**src/rtl/run_event_pkg.sv**
```systemverilog
// run_event_pkg
// Shared constants and the event record type for the run-of-ones event logger.
//   TS_WIDTH_DEF  : default timestamp width
//   SEQ_WIDTH_DEF : default sequence number width
//   DEPTH_DEF     : default FIFO depth
//   run_event_t   : {ts, seq} record at the default widths
package run_event_pkg;

    localparam int unsigned TS_WIDTH_DEF  = 16;
    localparam int unsigned SEQ_WIDTH_DEF = 8;
    localparam int unsigned DEPTH_DEF     = 4;

    typedef struct packed {
        logic [TS_WIDTH_DEF-1:0]  ts;
        logic [SEQ_WIDTH_DEF-1:0] seq;
    } run_event_t;

endpackage

```
**src/rtl/event_fifo.sv**
```systemverilog
// event_fifo
// First-word-fall-through FIFO with occupancy count and synchronous flush.
// Ports:
//   clk, rst_n   : clock, asynchronous active-low reset
//   i_flush      : synchronous flush, wins over push and pop
//   i_push       : write request; accepted if not full or popping this cycle
//   i_wdata      : write data
//   i_pop        : read request; ignored while empty
//   o_valid      : FIFO non-empty
//   o_full       : FIFO holds DEPTH entries
//   o_rdata      : head entry (0 while empty)
//   o_count      : current occupancy
// DEPTH must be a power of two so the pointers wrap naturally.
module event_fifo #(
    parameter int unsigned WIDTH = 24,
    parameter int unsigned DEPTH = 4,
    localparam int unsigned AW = (DEPTH > 1) ? $clog2(DEPTH) : 1,
    localparam int unsigned CW = $clog2(DEPTH + 1)
) (
    input  logic             clk,
    input  logic             rst_n,
    input  logic             i_flush,
    input  logic             i_push,
    input  logic [WIDTH-1:0] i_wdata,
    input  logic             i_pop,
    output logic             o_valid,
    output logic             o_full,
    output logic [WIDTH-1:0] o_rdata,
    output logic [CW-1:0]    o_count
);

    localparam logic [CW-1:0] CntFull = CW'(DEPTH);
    localparam logic [CW-1:0] CntOne  = CW'(1);
    localparam logic [AW-1:0] PtrOne  = AW'(1);

    logic [WIDTH-1:0] r_mem [DEPTH];
    logic [AW-1:0]    r_wr_ptr;
    logic [AW-1:0]    r_rd_ptr;
    logic [CW-1:0]    r_count;

    logic w_pop_en;
    logic w_push_en;

    assign o_valid   = (r_count != '0);
    assign o_full    = (r_count == CntFull);
    assign w_pop_en  = i_pop & o_valid & ~i_flush;
    // A full FIFO can still take a write when the head leaves in the same cycle.
    assign w_push_en = i_push & (~o_full | w_pop_en) & ~i_flush;
    assign o_rdata   = o_valid ? r_mem[r_rd_ptr] : '0;
    assign o_count   = r_count;

    always_ff @(posedge clk or negedge rst_n) begin
        if (!rst_n) begin
            r_wr_ptr <= '0;
            r_rd_ptr <= '0;
            r_count  <= '0;
        end else if (i_flush) begin
            r_wr_ptr <= '0;
            r_rd_ptr <= '0;
            r_count  <= '0;
        end else begin
            if (w_push_en) begin
                r_wr_ptr <= r_wr_ptr + PtrOne;
            end
            if (w_pop_en) begin
                r_rd_ptr <= r_rd_ptr + PtrOne;
            end
            case ({w_push_en, w_pop_en})
                2'b10:   r_count <= r_count + CntOne;
                2'b01:   r_count <= r_count - CntOne;
                default: r_count <= r_count;
            endcase
        end
    end

    // Storage needs no reset: the head is masked to 0 while empty.
    always_ff @(posedge clk) begin
        if (w_push_en) begin
            r_mem[r_wr_ptr] <= i_wdata;
        end
    end

endmodule

```
**src/rtl/run_event_logger.sv**
```systemverilog
// run_event_logger
// Turns rising edges of the run detector output into {timestamp, sequence} records,
// buffers them in a FWFT FIFO and hands them out over valid/ready.
// Ports:
//   clk, rst_n     : clock, asynchronous active-low reset
//   detect_in      : detector output; each rising edge is one event
//   clear          : synchronous clear of FIFO, ts, seq and overflow
//   evt_valid      : head record available
//   evt_ready      : consumer takes the head when evt_valid is high
//   evt_timestamp  : head record timestamp
//   evt_seq        : head record sequence number
//   evt_level      : FIFO occupancy
//   overflow       : sticky, set when an event was dropped on a full FIFO
module run_event_logger
    import run_event_pkg::*;
#(
    parameter int unsigned TS_WIDTH  = TS_WIDTH_DEF,
    parameter int unsigned SEQ_WIDTH = SEQ_WIDTH_DEF,
    parameter int unsigned DEPTH     = DEPTH_DEF,
    localparam int unsigned LW = $clog2(DEPTH + 1)
) (
    input  logic                 clk,
    input  logic                 rst_n,
    input  logic                 detect_in,
    input  logic                 clear,
    output logic                 evt_valid,
    input  logic                 evt_ready,
    output logic [TS_WIDTH-1:0]  evt_timestamp,
    output logic [SEQ_WIDTH-1:0] evt_seq,
    output logic [LW-1:0]        evt_level,
    output logic                 overflow
);

    localparam int unsigned RW = TS_WIDTH + SEQ_WIDTH;

    logic [TS_WIDTH-1:0]  r_ts;
    logic [SEQ_WIDTH-1:0] r_seq;
    logic                 r_detect_q;
    logic                 r_overflow;

    logic          w_event;
    logic          w_pop;
    logic          w_full;
    logic          w_drop;
    logic [RW-1:0] w_rdata;

    assign w_event = detect_in & ~r_detect_q & ~clear;
    assign w_pop   = evt_valid & evt_ready & ~clear;
    assign w_drop  = w_event & w_full & ~w_pop;

    always_ff @(posedge clk or negedge rst_n) begin
        if (!rst_n) begin
            r_ts       <= '0;
            r_seq      <= '0;
            r_detect_q <= 1'b0;
            r_overflow <= 1'b0;
        end else begin
            // The edge detector keeps sampling through clear so a held input
            // does not produce a spurious event afterwards.
            r_detect_q <= detect_in;
            if (clear) begin
                r_ts       <= '0;
                r_seq      <= '0;
                r_overflow <= 1'b0;
            end else begin
                r_ts <= r_ts + TS_WIDTH'(1);
                // seq advances on dropped events too, leaving visible gaps.
                if (w_event) begin
                    r_seq <= r_seq + SEQ_WIDTH'(1);
                end
                if (w_drop) begin
                    r_overflow <= 1'b1;
                end
            end
        end
    end

    event_fifo #(
        .WIDTH (RW),
        .DEPTH (DEPTH)
    ) u_fifo (
        .clk     (clk),
        .rst_n   (rst_n),
        .i_flush (clear),
        .i_push  (w_event),
        .i_wdata ({r_ts, r_seq}),
        .i_pop   (w_pop),
        .o_valid (evt_valid),
        .o_full  (w_full),
        .o_rdata (w_rdata),
        .o_count (evt_level)
    );

    assign evt_timestamp = w_rdata[RW-1:SEQ_WIDTH];
    assign evt_seq       = w_rdata[SEQ_WIDTH-1:0];
    assign overflow      = r_overflow;

endmodule
```
**config.mk**
```make
export PLATFORM = ihp-sg13g2
export DESIGN_NAME = run_event_logger
export DESIGN_NICKNAME = d
export VERILOG_FILES = /design/src/rtl/run_event_pkg.sv /design/src/rtl/event_fifo.sv /design/src/rtl/run_event_logger.sv
export SDC_FILE = /design/constraint.sdc
export NUM_CORES = 1
export LEC_CHECK = 0
export BUFFER_PORTS_ARGS = -buffer_cell sg13g2_buf_2
export CORE_UTILIZATION = 24
export CTS_BUF_LIST = sg13g2_buf_16
export CTS_CLUSTER_SIZE = 8
export DETAILED_ROUTE_END_ITERATION = 10
export PLACE_DENSITY = 0.5
export SYNTH_ARGS = -nofsm -noshare
export SYNTH_HDL_FRONTEND = slang
export SYNTH_SLANG_ARGS = --single-unit
export TNS_END_PERCENT = 1
```
**constraint.sdc**
```tcl
create_clock -name clk -period 1.2 [get_ports clk]
set_clock_uncertainty 0.15 [all_clocks]
set_input_delay 0.24 -clock clk [delete_from_list [all_inputs] [get_ports clk]]
set_output_delay 0.24 -clock clk [all_outputs]
set_load 0.01 [all_outputs]
```
# Word-level counts from Yosys, hierarchy flattened
# Memory sizes are Yosys's and may differ from the RTL's.
# Index checks and enable logic that the tools add are counted.
[classes] n_mux=14 bitwise_logic=15 addsub=6 reduce_logical=6 n_eq_ne=3
[op_table] op="24-bit 2-to-1 mux" count=1
[op_table] op="16-bit by 1-bit adder with 16-bit output, second input constant" count=1
[op_table] op="16-bit 2-to-1 mux" count=1
[op_table] op="8-bit 2-to-1 mux" count=2
[op_table] op="1-bit AND" count=10
[op_table] op="8-bit by 1-bit adder with 8-bit output, second input constant" count=1
[op_table] op="2-bit 2-to-1 mux" count=4
[op_table] op="2-bit nonzero test" count=4
[op_table] op="3-bit one-hot mux with 2 select lines" count=1
[op_table] op="3-bit nonzero test" count=2
[op_table] op="2-bit by 1-bit adder with 2-bit output, second input constant" count=2
[op_table] op="1-bit 2-to-1 mux" count=4
[op_table] op="1-bit NOT" count=4
[op_table] op="3-bit by 1-bit adder with 3-bit output, second input constant" count=1
[op_table] op="3-bit equality test, second input constant" count=1
[op_table] op="3-bit 2-to-1 mux" count=1
[op_table] op="3-bit by 1-bit subtractor with 3-bit output, second input constant" count=1
[op_table] op="2-bit by 1-bit equality test with 1-bit output, second input constant" count=1
[op_table] op="2-bit equality test, second input constant" count=1
[op_table] op="1-bit bitwise OR" count=1
[totals] mem_bits_rw=96 mem_count=1 regBits=33 out_inout_bits=29 elab_cells=52 in_bits=5
[memory_table] memory="u_fifo.r_mem" words=4 word_bits=24 rd=1 rd_ports_with_merged_regs=0 write_ports=1 line="event_fifo.sv:36" text="logic [WIDTH-1:0] r_mem [DEPTH];"

# Depth between registers and ports, before layout
# Gate-level depths: netlist of the first run.
[depth] depth_word=11 mapped_depth=8 mapped_depth_nobuf=4

# Cells and area by module
# From an unflattened synthesis of the first run, not the netlist that was laid out.
[hier_totals] hier_cells=447 area_unflattened_um2=11363.5
[modules_own_cells] mod="event_fifo" n_inst=1 seq_area_each_um2=5045.8 area_per_inst_um2=9155.4 cells_each=325
[modules_own_cells] mod="run_event_logger" n_inst=1 seq_area_each_um2=1273.7 area_per_inst_um2=2208.1 cells_each=122

# Worst setup path before layout of the first run
# Ideal clock, no wire load.
[synth_path] kind="reg2reg" start="register u_fifo.r_count[1], in the netlist u_fifo.o_count[1]" end="memory u_fifo.r_mem[0][23]" setup_time_ns=0.122 arrival_time_ns=1.032 path_stages_with_launch=9 synth_period_minus_slack_ns=1.304 slack_ns=-0.104 required_ns=0.928 path_buffers=4 cell_sequence="dfrbpq_1 > buf_16 > or2_1 > o21ai_1 > buf_4 > nor4_2 > buf_8 > buf_16 > mux2_1"
[synth_between] elab_chain_cells=10 word_cells_on_any_way=12 classes_between="eq/ne: 1; mux: 2; bitwise: 8; reduce/logical: 1"
[synth_rtl] element="start, declared" line="event_fifo.sv:39" text="logic [CW-1:0] r_count;"
[synth_rtl] element="start signal, assigned" line="event_fifo.sv:69" text="2'b10: r_count <= r_count + CntOne;"
[synth_rtl] element="start signal, assigned" line="event_fifo.sv:70" text="2'b01: r_count <= r_count - CntOne;"
[synth_rtl] element="start signal, assigned" line="event_fifo.sv:71" text="default: r_count <= r_count;"
[synth_rtl] element="3-bit nonzero test" line="event_fifo.sv:44" text="assign o_valid = (r_count != '0);"
[synth_rtl] element="1-bit AND (2 in series)" line="run_event_logger.sv:48" text="assign w_pop = evt_valid & evt_ready & ~clear;"
[synth_rtl] element="1-bit AND (2 in series)" line="event_fifo.sv:46" text="assign w_pop_en = i_pop & o_valid & ~i_flush;"
[synth_rtl] element="1-bit bitwise OR *" line="event_fifo.sv:48" text="assign w_push_en = i_push & (~o_full | w_pop_en) & ~i_flush;"
[synth_rtl] element="1-bit AND * (2 in series)" line="event_fifo.sv:48"
[synth_rtl] element="1-bit 2-to-1 mux *" line="event_fifo.sv:78" text="if (w_push_en) begin"
[synth_rtl] element="1-bit 2-to-1 mux (not written as such) *" line="event_fifo.sv:79" text="r_mem[r_wr_ptr] <= i_wdata;"
[synth_rtl] element="end, declared" line="event_fifo.sv:36"
# Every way passes the cells marked *; elsewhere a longest branch is shown, timed or not.

# Worst setup path in the final report of the first run
[layout_path] start="register u_fifo.r_rd_ptr[0]" end="output port evt_timestamp[4]"
[layout_between] elab_chain_cells=2
[layout_rtl] element="start, declared" line="event_fifo.sv:38" text="logic [AW-1:0] r_rd_ptr;"
[layout_rtl] element="start signal, assigned" line="event_fifo.sv:66" text="r_rd_ptr <= r_rd_ptr + PtrOne;"
[layout_rtl] element="memory read 4 x 24 bit"
[layout_rtl] element="24-bit 2-to-1 mux" line="event_fifo.sv:49" text="assign o_rdata = o_valid ? r_mem[r_rd_ptr] : '0;"
[layout_rtl] element="end, declared" line="run_event_logger.sv:28" text="output logic [TS_WIDTH-1:0] evt_timestamp,"
# No other way between the ends.

==> results of run 1 <==
-- power groups by stage --
stage / logic, mW / clock network, mW / registers [mW]
2_1_floorplan: 0.349 / 0 / 6.04
3_3_place_gp: 0.458 / 0 / 6.05
3_5_place_dp: 0.459 / 0 / 6.05
4_1_cts: 0.492 / 7.89 / 6.02
5_1_grt: 0.528 / 8.10 / 6.03
6_report: 0.488 / 7.80 / 6.02
-- metrics by stage --
stage               instances  power (mW)  cell area, um^2  TNS (ns)
floorplan                 557        6.39            12500     -5.06
global placement          628        6.51            12800    -18.09
detailed placement        628        6.51            12800    -19.05
CTS                       679        14.4            15200    -10.83
global route              679        14.7            15300    -18.17
finish                    679        14.3            15300     -9.23
-- kinds of logic (layout without fill, tap and decap cells) --
logic type      Yosys count  count (layout)  synth area share [%]
buf+inv                  64             186                  10.3
xor+xnor                 26              26                  3.21
other cells               1              96                0.0617
simple gates            106             106                  8.82
compound gates           16              16                  1.36
flops                   129             129                  53.7
mux                     120             120                  22.6
-- flip-flops by register name (all words and copies together), names as in the netlist --
name / cells
r_seq: 8
overflow: 1
r_ts: 16
u_fifo.o_count: 3
r_detect_q: 1
u_fifo.r_rd_ptr: 2
u_fifo.r_mem: 96
u_fifo.r_wr_ptr: 2
-- area by class of cell --
type	count	area (um^2)
Sequential cell	129	6330
Clock inverter	1	5.44
Timing Repair Buffer	127	1730
Tie cell	96	697
Inverter	9	50.8
Fill cell	3087	33100
Clock buffer	49	2220
Multi-Input combinational cell	268	4240
-- cell usage after synthesis, drive strengths merged (3+ instances only) --
master	count	area, um^2
dfrbpq	129	6320
nor2b	3	30.8
nor2	32	232
o21ai	6	54.4
nor3	4	36.3
and2	27	245
mux2	96	1740
a21oi	6	54.4
nand2	8	58.1
xnor2	16	232
or2	3	30.8
inv	9	50.8
mux4	24	914
xor2	10	145
nor4	10	196
nand4	6	65.3
buf	55	1160
nand3	7	63.5
-- cell usage in the layout (no fill, tap or decap), types with 6 or more instances in the layout --
cell type  count
a21oi_1        6
nor2_1        32
tiehi         96
mux4_1        24
o21ai_1        6
nand2_1        8
buf_1         42
buf_4          7
nand3_1        7
inv_1          9
xnor2_1       16
nor4_2         8
buf_8         17
and2_1        24
nand4_1        6
dfrbpq_1     126
buf_2         50
xor2_1        10
mux2_1        96
buf_16        59
-- per-layer routing --
layer / GRT usage (%) / wire length [um] / vias to the layer above
Metal3: 7.04 / 9010 / 4
Metal2: 9.56 / 10300 / 1623
Metal5: 0 / 0 / -
Metal1: - / - / 2073
Metal4: 0 / 28 / 0
-- worst max path at each step --
stage,slack [ns],to,cells past startpoint,startpoint
global route,-0.36,evt_timestamp[11],5,u_fifo.r_rd_ptr[0]
CTS,-0.32,evt_timestamp[14],5,u_fifo.r_rd_ptr[0]
finish,-0.28,evt_timestamp[4],5,u_fifo.r_rd_ptr[0]
floorplan,-0.06,u_fifo.r_mem[0][23],8,u_fifo.o_count[1]
detailed placement,-0.23,u_fifo.r_mem[0][8],8,detect_in
global placement,-0.22,u_fifo.r_mem[3][10],8,detect_in
-- worst max-delay path: cells and delay by family (launching register included) --
family                 cells  cell delay [ns]
buffers and inverters      3             0.27
DFF                        1             0.23
and+or+nand+nor            1             0.10
muxes                      1             0.21
-- repair_timing --
action,CTS,global route
pin swaps,17,4
hold buffers,1,0
resized for setup,22,12
endpoints found under the hold margin,1,0
endpoints found under the setup margin,111,126
==> results.toml, run 1 <==
[placed_design]
port_buffers = 33
pre_cts_slack_ns = -0.233
gp_congestion = 0.457
hpwl_um = 14100

[detailed_routing]
drc = 0
wl_um = 19300
via_count = 3700
wire_per_inst_um = 28.5
antenna_left = 0
drtPass1Iterations = 4
drt_iter0_drc = 106
vias_per_cell = 5.45

[global_route]
grt_overflow = 0
grt_util_all_layers_pct = 4.10
grt_pass1_vias = 4265
grt_first_pass_wirelength_um = 29800
antenna_found_initial = 0
grt_max_degree = 17

[cts]
cts.sinks = 129
clkLatencyLatePin_ns = 0.29
ctsLongestPathBuffers = 3
cts_setup_buffers = 0
path_clk_slew_ns = 0.02
cts-htree-levels = 5
cts_tree = "built"
cts_inserted_buffers = 49
cts_root_buffer = "buf_16"

[worst_setup_path]
reg2reg_depth = 7
critPathMaxFanout = 3
worstSetupPathType = "reg2out"
cp-end-kind = "output pin"
crit_chain = "buf_8 > buf_8 > mux4_1 > and2_2 > buf_2"
arrival_ns = 1.09
reg2reg_from = "u_fifo.o_count[0]"
critPathSlowestCell = "dfrbpq_2"
max_stage_delay_ns = 0.23
crit_top_cell = "buf_8"
cp.required_ns = 0.81
rrSetupSlack_ns = -0.08
r2r_end = "u_fifo.r_mem[0][5]"
cp-start-kind = "flop"

[timing]
rsz0062_at_grt = "yes"
drv_fanout = 1
hold_violations = 0
drv_slew = 0
tightest_slew_ns = 0.218
min_period_ns = 1.48
hold-worst-slack_ns = 0.0629
fmax_mhz = 677
post-route-period-util_pct = 123
slew_headroom_pct = 91.3
setup_ws_ns = -0.278
setup_viol = 110

[floorplanning]
dieArea_mm2 = 0.0658
core_mm2 = 0.0484
io_pins = 34
tapCellCount = 0
die_width_um = 256
rows = 58
initial_core_util_pct = 24.3
die_h_um = 256

[synth]
syn_area_per_cell_um2 = 25.5
synth.distinct_cells = 34
netlist_instances = 462
syn-cell-area_mm2 = 0.0118
yosysWarnings = 1
ys_seq_elements = 129
synth-seq-area-share_pct = 53.7
dominantRegCellSynth = "dfrbpq_1"

[power]
leakage_nw = 2200
p_comb_share_pct = 3.4
power_density_mw_per_mm2 = 937
swShare_pct = 15.0
pwr-share-clk_pct = 54.5
peakVddDrop_mv = 11.8
seqPwrFrac_pct = 42.1
power.switching_mw = 2.14
intPower_mw = 12.2

[layout]
post-route-util_pct = 31.6
areaGrowthSynthToFinish_pct = 29.8
nNetsFinal = 685
drive_gt1_share_pct = 22.8
antenna_cells = 0

[run]
cap_violations = 0

[worst_hold_path]
hold_class = "in2async"

[run_status]
violations = "fanout limit, setup timing"
status = "finished with violations"
Power figures use the tool's default switching activity.
==> inputs of run 2 (changes only) <==
Settings changed: BUFFER_PORTS_ARGS -buffer_cell sg13g2_buf_2 to unset, DONT_BUFFER_PORTS set to 1, PLACE_DENSITY 0.5 to 0.49.
==> run 2 against run 1 <==
The run still ends with fanout limit, setup timing unresolved. Sequential share of layout area up 0.74 points. Global-route usage up 0.18 points. Power up 0.13%. Final area shrank 1.7%. Flip-flop and latch count did not move. Wire length grew 6.5%. Cell count is 5.0% lower. Non-clock buffer count fell by 34. Clock power about the same. Critical path depth shrank 1. Critical path type unchanged. Largest power group unchanged.
==> results.toml, run 2 (synthesized netlist as in run 1, its figures left out) <==
[run_status]
status = "finished with violations"
violations = "fanout limit, setup timing"

[worst_setup_path]
cp-start-kind = "flop"
arrival_ns = 1.05
critPathMaxFanout = 7
worstSetupPathType = "reg2out"
critPathSlowestCell = "mux4_1"
cp-end-kind = "output pin"
cp.required_ns = 0.81
path_buf_inv = 2
crit_path_start = "u_fifo.r_rd_ptr[0]"
reg2reg_from = "u_fifo.o_count[0]"
crit_chain = "buf_16 > buf_1 > mux4_1 > and2_2"
path_delay_family = "multiplexers"
max_stage_delay_ns = 0.23

[power]
leakage_nw = 2220
swShare_pct = 15.1
peakVddDrop_mv = 27.0
seqPwrFrac_pct = 42.0
p_comb_share_pct = 3.3
intPower_mw = 12.2
pwr-share-clk_pct = 54.7
power.switching_mw = 2.17
power_density_mw_per_mm2 = 954

[cts]
cts_root_buffer = "buf_16"
path_clk_slew_ns = 0.02
cts-htree-levels = 5
clkLatencyLatePin_ns = 0.28
cts.sinks = 129
cts_inserted_buffers = 49
ctsLongestPathBuffers = 3
cts_tree = "built"

[layout]
areaGrowthSynthToFinish_pct = 27.5
final_cell_mix = "dfrbpq_1, mux2_1, tiehi"
drive_gt1_share_pct = 22.6
layout_commonest_cell = "dfrbpq_1"
fillers = 3054
antenna_cells = 0
reg.largest.list = "u_fifo.r_mem: 96 flops, r_ts: 16 flops, r_seq: 8 flops"
regMostFlops = "u_fifo.r_mem"
nNetsFinal = 651
largest_reg_flops = 96
multi_input_area_mm2 = 0.00430
seqCellArea_mm2 = 0.00633

[timing]
drv_slew = 0
hold_violations = 0
slew_headroom_pct = 92.2
fmax_mhz = 696
min_period_ns = 1.44
rsz0062_at_grt = "yes"
tightest_slew_ns = 0.196
setup_viol = 115
setup_ws_ns = -0.237
tns_ns = -9.34
post-route-period-util_pct = 120
drv_fanout = 2

[worst_hold_path]
hold_class = "in2reg"
hp-start = "evt_ready"

[detailed_routing]
drtPass1Iterations = 4
wl_um = 20600
vias_per_cell = 5.88
wire_per_inst_um = 31.9
drc = 0
antenna_left = 0
via_count = 3792
drt_iter0_drc = 174

[global_route]
grt_overflow = 0
grt_util_all_layers_pct = 4.27
grt_pass1_vias = 4192
antenna_found_initial = 0
grt_max_degree = 34
grt_first_pass_wirelength_um = 31200

[floorplanning]
initial_core_util_pct = 24.3
die_h_um = 256
tapCellCount = 0
io_pins = 34
dieArea_mm2 = 0.0658
core_mm2 = 0.0484
rows = 58
die_width_um = 256

[placed_design]
port_buffers = 0
gp_congestion = 0.466
pre_cts_slack_ns = -0.149
hpwl_um = 14300

[run]
cap_violations = 0
[run 2: cell types whose count changed in the layout (fill, tap and decap cells not counted), sizes merged]
cell and delta:
dlygate4sd3 +3, buf -37
[run 2: final timing paths]
| kind | to | slack [ns] | cells past startpoint |
|---|---|---|---|
| min in group asynchronous | r_ts[1] | 0.47 | 2 |
| worst min register to register | u_fifo.r_mem[0][9] | 0.16 | 1 |
| max in group asynchronous | r_seq[6] | 0.39 | 2 |
| worst min-delay path | u_fifo.o_count[1] | 0.03 | 3 |
| worst max-delay path | evt_seq[4] | -0.24 | 4 |
| worst max register to register | u_fifo.r_mem[0][20] | -0.10 | 7 |
[run 2: area by class of cell]
type / instances / area share (%)
multi-input cells: 268 / 28.6
flip-flops and latches: 129 / 42.1
tie cells: 96 / 4.64
clock buffers: 49 / 14.8
inverters: 9 / 0.338
clock inverters: 1 / 0.0363
repair buffers: 93 / 9.40
[run 2: worst register-to-register path, stage by stage (launching register included)]
cell	delay, ns
dfrbpq_2	0.19
or2_1	0.09
o21ai_1	0.09
buf_8	0.10
nor4_2	0.13
buf_2	0.16
buf_2	0.11
mux2_1	0.16
[run 2: power groups by stage]
stage | Clock, mW | Combinational, mW | Sequential, mW
global route | 8.11 | 0.516 | 6.02
global placement | 0 | 0.389 | 6.05
detailed placement | 0 | 0.393 | 6.05
finish | 7.83 | 0.474 | 6.02
floorplan | 0 | 0.349 | 6.04
CTS | 7.90 | 0.444 | 6.02
[run 2: through the flow]
stage / cell area, um^2 / util [%] / hold WS, ns / instances / total power [mW]
after global routing: 15000 / 31.0 / 0.0167 / 645 / 14.6
final: 15000 / 31.0 / 0.0295 / 645 / 14.3
after CTS: 14900 / 30.7 / -0.0696 / 636 / 14.4
after detailed placement: 12300 / 25.5 / 0.124 / 580 / 6.45
after floorplan: 12500 / - / 0.122 / 557 / 6.39
after global placement: 12300 / 25.5 / 0.123 / 580 / 6.44
[run 2: metal layers]
layer   vias up  global-route usage, %  wire length, um
Metal1     2015                      -                -
Metal2     1736                   10.4            11400
Metal3       41                   6.99             9030
Metal4        0                 0.0329              211
Metal5        -                      0                0
[run 2: repair_timing]
item | in CTS | in global routing
gates cloned | 0 | 0
hold buffers | 3 | 2
hold endpoints to repair | 66 | 33
endpoints found under the setup margin | 119 | 130
setup buffers | 3 | 2
gates resized for setup | 42 | 10
pin swaps | 9 | 3
==> inputs of run 3 (changes only) <==
==> constraint.sdc (replaced) <==
create_clock -name clk -period 1.2 [get_ports clk]
set_clock_uncertainty 0.15 [all_clocks]
set_input_delay 0.12 -clock clk [delete_from_list [all_inputs] [get_ports clk]]
set_output_delay 0.12 -clock clk [all_outputs]
set_load 0.01 [all_outputs]
==> run 3 against run 2 <==
Critical endpoint is now evt_timestamp[4]. Utilization decreased by 0.29 points. Sequential power about the same. Wire length decreased by 2.1%. Flip-flop and latch count unchanged. First-iteration DRC count decreased by 42%. Global-route usage decreased by 0.18 points. Clock power about the same. The flow still finishes with violations (fanout limit, setup timing). Non-clock buffer count decreased by 5. Clock-buffer cell count unchanged. Power decreased by 0.30%.
==> results.toml, run 3 (synthesized netlist as in run 1, its figures left out) <==
[detailed_routing]
via_count = 3704
wire_per_inst_um = 31.5
metal2_length_um = 10700
wl_metal4_um = 83
wl_um = 20200
drt_iter0_drc = 101
antenna_left = 0
wl_metal3_um = 9360
drtPass1Iterations = 4
vias_per_cell = 5.79
drc = 0

[worst_hold_path]
hold_class = "in2reg"
holdPathStages = 5
holdPathEnd = "overflow"
hp-start = "evt_ready"

[cts]
path_clk_slew_ns = 0.02
cts.sinks = 129
cts-htree-levels = 5
cts_tree = "built"
cts_root_buffer = "buf_16"
clkLatencyLatePin_ns = 0.28
cts_inserted_buffers = 49
ctsLongestPathBuffers = 3

[timing]
hold_violations = 0
rsz0062_at_grt = "yes"
drv_fanout = 3
tightest_slew_ns = 0.674
setup_viol = 118
setup_ws_ns = -0.174
fmax_mhz = 728
drv_slew = 0
slew_headroom_pct = 73.1
min_period_ns = 1.37
post-route-period-util_pct = 114

[worst_setup_path]
worstSetupPathType = "reg2out"
path_delay_family = "simple AND/OR/NAND/NOR gates"
rrSetupSlack_ns = -0.08
path_buf_inv = 3
cp-start-kind = "flop"
cp-end-kind = "output pin"
max_stage_delay_ns = 0.27
critPathSlowestCell = "or3_2"
arrival_ns = 1.10
crit_top_cell = "buf_8"
r2r_end = "u_fifo.r_mem[0][8]"
crit_chain = "buf_8 > or3_2 > buf_8 > buf_16 > and2_2"
reg2reg_depth = 8
cp.required_ns = 0.93
reg2reg_from = "u_fifo.o_count[2]"
critPathMaxFanout = 8

[layout]
nNetsFinal = 646
layout_commonest_cell = "dfrbpq_1"
final_cells = 640
multi_input_area_mm2 = 0.00427
seqCellArea_mm2 = 0.00633
antenna_cells = 0
fin_area_mm2 = 0.0149
fillers = 3054
areaGrowthSynthToFinish_pct = 26.3
reg.largest.list = "u_fifo.r_mem: 96 flops, r_ts: 16 flops, r_seq: 8 flops"
drive_gt1_share_pct = 19.4
largest_reg_flops = 96
regMostFlops = "u_fifo.r_mem"
final_cell_mix = "dfrbpq_1, mux2_1, tiehi"

[run]
cap_violations = 0

[floorplanning]
initial_core_util_pct = 24.3
die_width_um = 256
tapCellCount = 0
die_h_um = 256
core_mm2 = 0.0484
rows = 58
io_pins = 34
dieArea_mm2 = 0.0658

[run_status]
violations = "fanout limit, setup timing"
status = "finished with violations"

[power]
seqPwrFrac_pct = 42.2
pwr-share-clk_pct = 54.7
p_comb_share_pct = 3.1
power.switching_mw = 2.15
intPower_mw = 12.1
peakVddDrop_mv = 7.36
leakage_nw = 2230
swShare_pct = 15.0
power_density_mw_per_mm2 = 960

[placed_design]
place_inst = 576
post_dp_cell_area_mm2 = 0.0122
pre_cts_slack_ns = -0.0986
gp_congestion = 0.467
hpwl_um = 14100
port_buffers = 0

[global_route]
grt_max_degree = 37
grt_util_all_layers_pct = 4.10
antenna_found_initial = 0
grt_use_metal3_pct = 7.16
grt_busiest_layer = "Metal2"
grt_pass1_vias = 4158
use_metal2_pct = 9.41
grt_use_metal4_pct = 0
grt_overflow = 0
grt_first_pass_wirelength_um = 30100
==> run 3: changes by cell type in the layout (fill, tap and decap cells not counted), sizes merged <==
cell,change
dlygate4sd3,+3
buf,-8
==> run 3: layout make-up <==
cell class	count	area share [%]
Tie cell	96	4.69
Inverter	9	0.342
Timing Repair Buffer	88	8.76
Clock buffer	49	14.9
Multi-Input combinational cell	268	28.7
Clock inverter	1	0.0366
Sequential cell	129	42.5
==> run 3: power by group through the flow <==
stage / Clock, mW / Combinational, mW / Sequential [mW]
final: 7.82 / 0.446 / 6.02
after floorplan: 0 / 0.348 / 6.04
after detailed placement: 0 / 0.380 / 6.06
after global routing: 8.10 / 0.485 / 6.03
after global placement: 0 / 0.376 / 6.06
after CTS: 7.89 / 0.418 / 6.02
==> run 3: how the worst max path moves through the flow <==
| stage | startpoint | to | slack, ns | depth (start not counted) |
|---|---|---|---|---|
| floorplan | u_fifo.o_count[1] | u_fifo.r_mem[0][23] | -0.06 | 8 |
| global placement | u_fifo.o_count[1] | u_fifo.r_mem[0][22] | -0.09 | 6 |
| detailed placement | u_fifo.o_count[0] | evt_timestamp[14] | -0.1 | 4 |
| CTS | u_fifo.o_count[0] | evt_timestamp[6] | -0.25 | 5 |
| global route | u_fifo.o_count[2] | evt_timestamp[6] | -0.28 | 5 |
| finish | u_fifo.o_count[2] | evt_timestamp[4] | -0.17 | 5 |
==> run 3: worst min-delay path, delay by kind of cell <==
family,cells,cell delay [ns]
simple gates,3,0.16
buf+inv,1,0.06
compound gates,1,0.08
==> run 3: metal layers <==
layer   share of wire [%]  vias to the layer above
Metal4               0.41                        0
Metal1                  -                     2005
Metal3                 46                       16
Metal5                  0                        -
Metal2                 53                     1683
==> run 3: timing repair <==
item	CTS	global route
setup buffers	2	0
hold buffers	3	4
pin swaps	1	1
endpoints found under the setup margin	118	127
endpoints found under the hold margin	68	31
resized for setup	38	4
==> run 3: per-stage QoR <==
step	util, %	hold slack [ns]	total power [mW]	setup TNS [ns]
finish	30.7	0.0221	14.3	-9.16
global route	30.7	0.0228	14.6	-17.63
CTS	30.5	-0.246	14.3	-17.98
detailed placement	25.3	0.00441	6.44	-6.23
global placement	25.3	0.00487	6.43	-5.91
floorplan	-	0.00223	6.39	-4.64
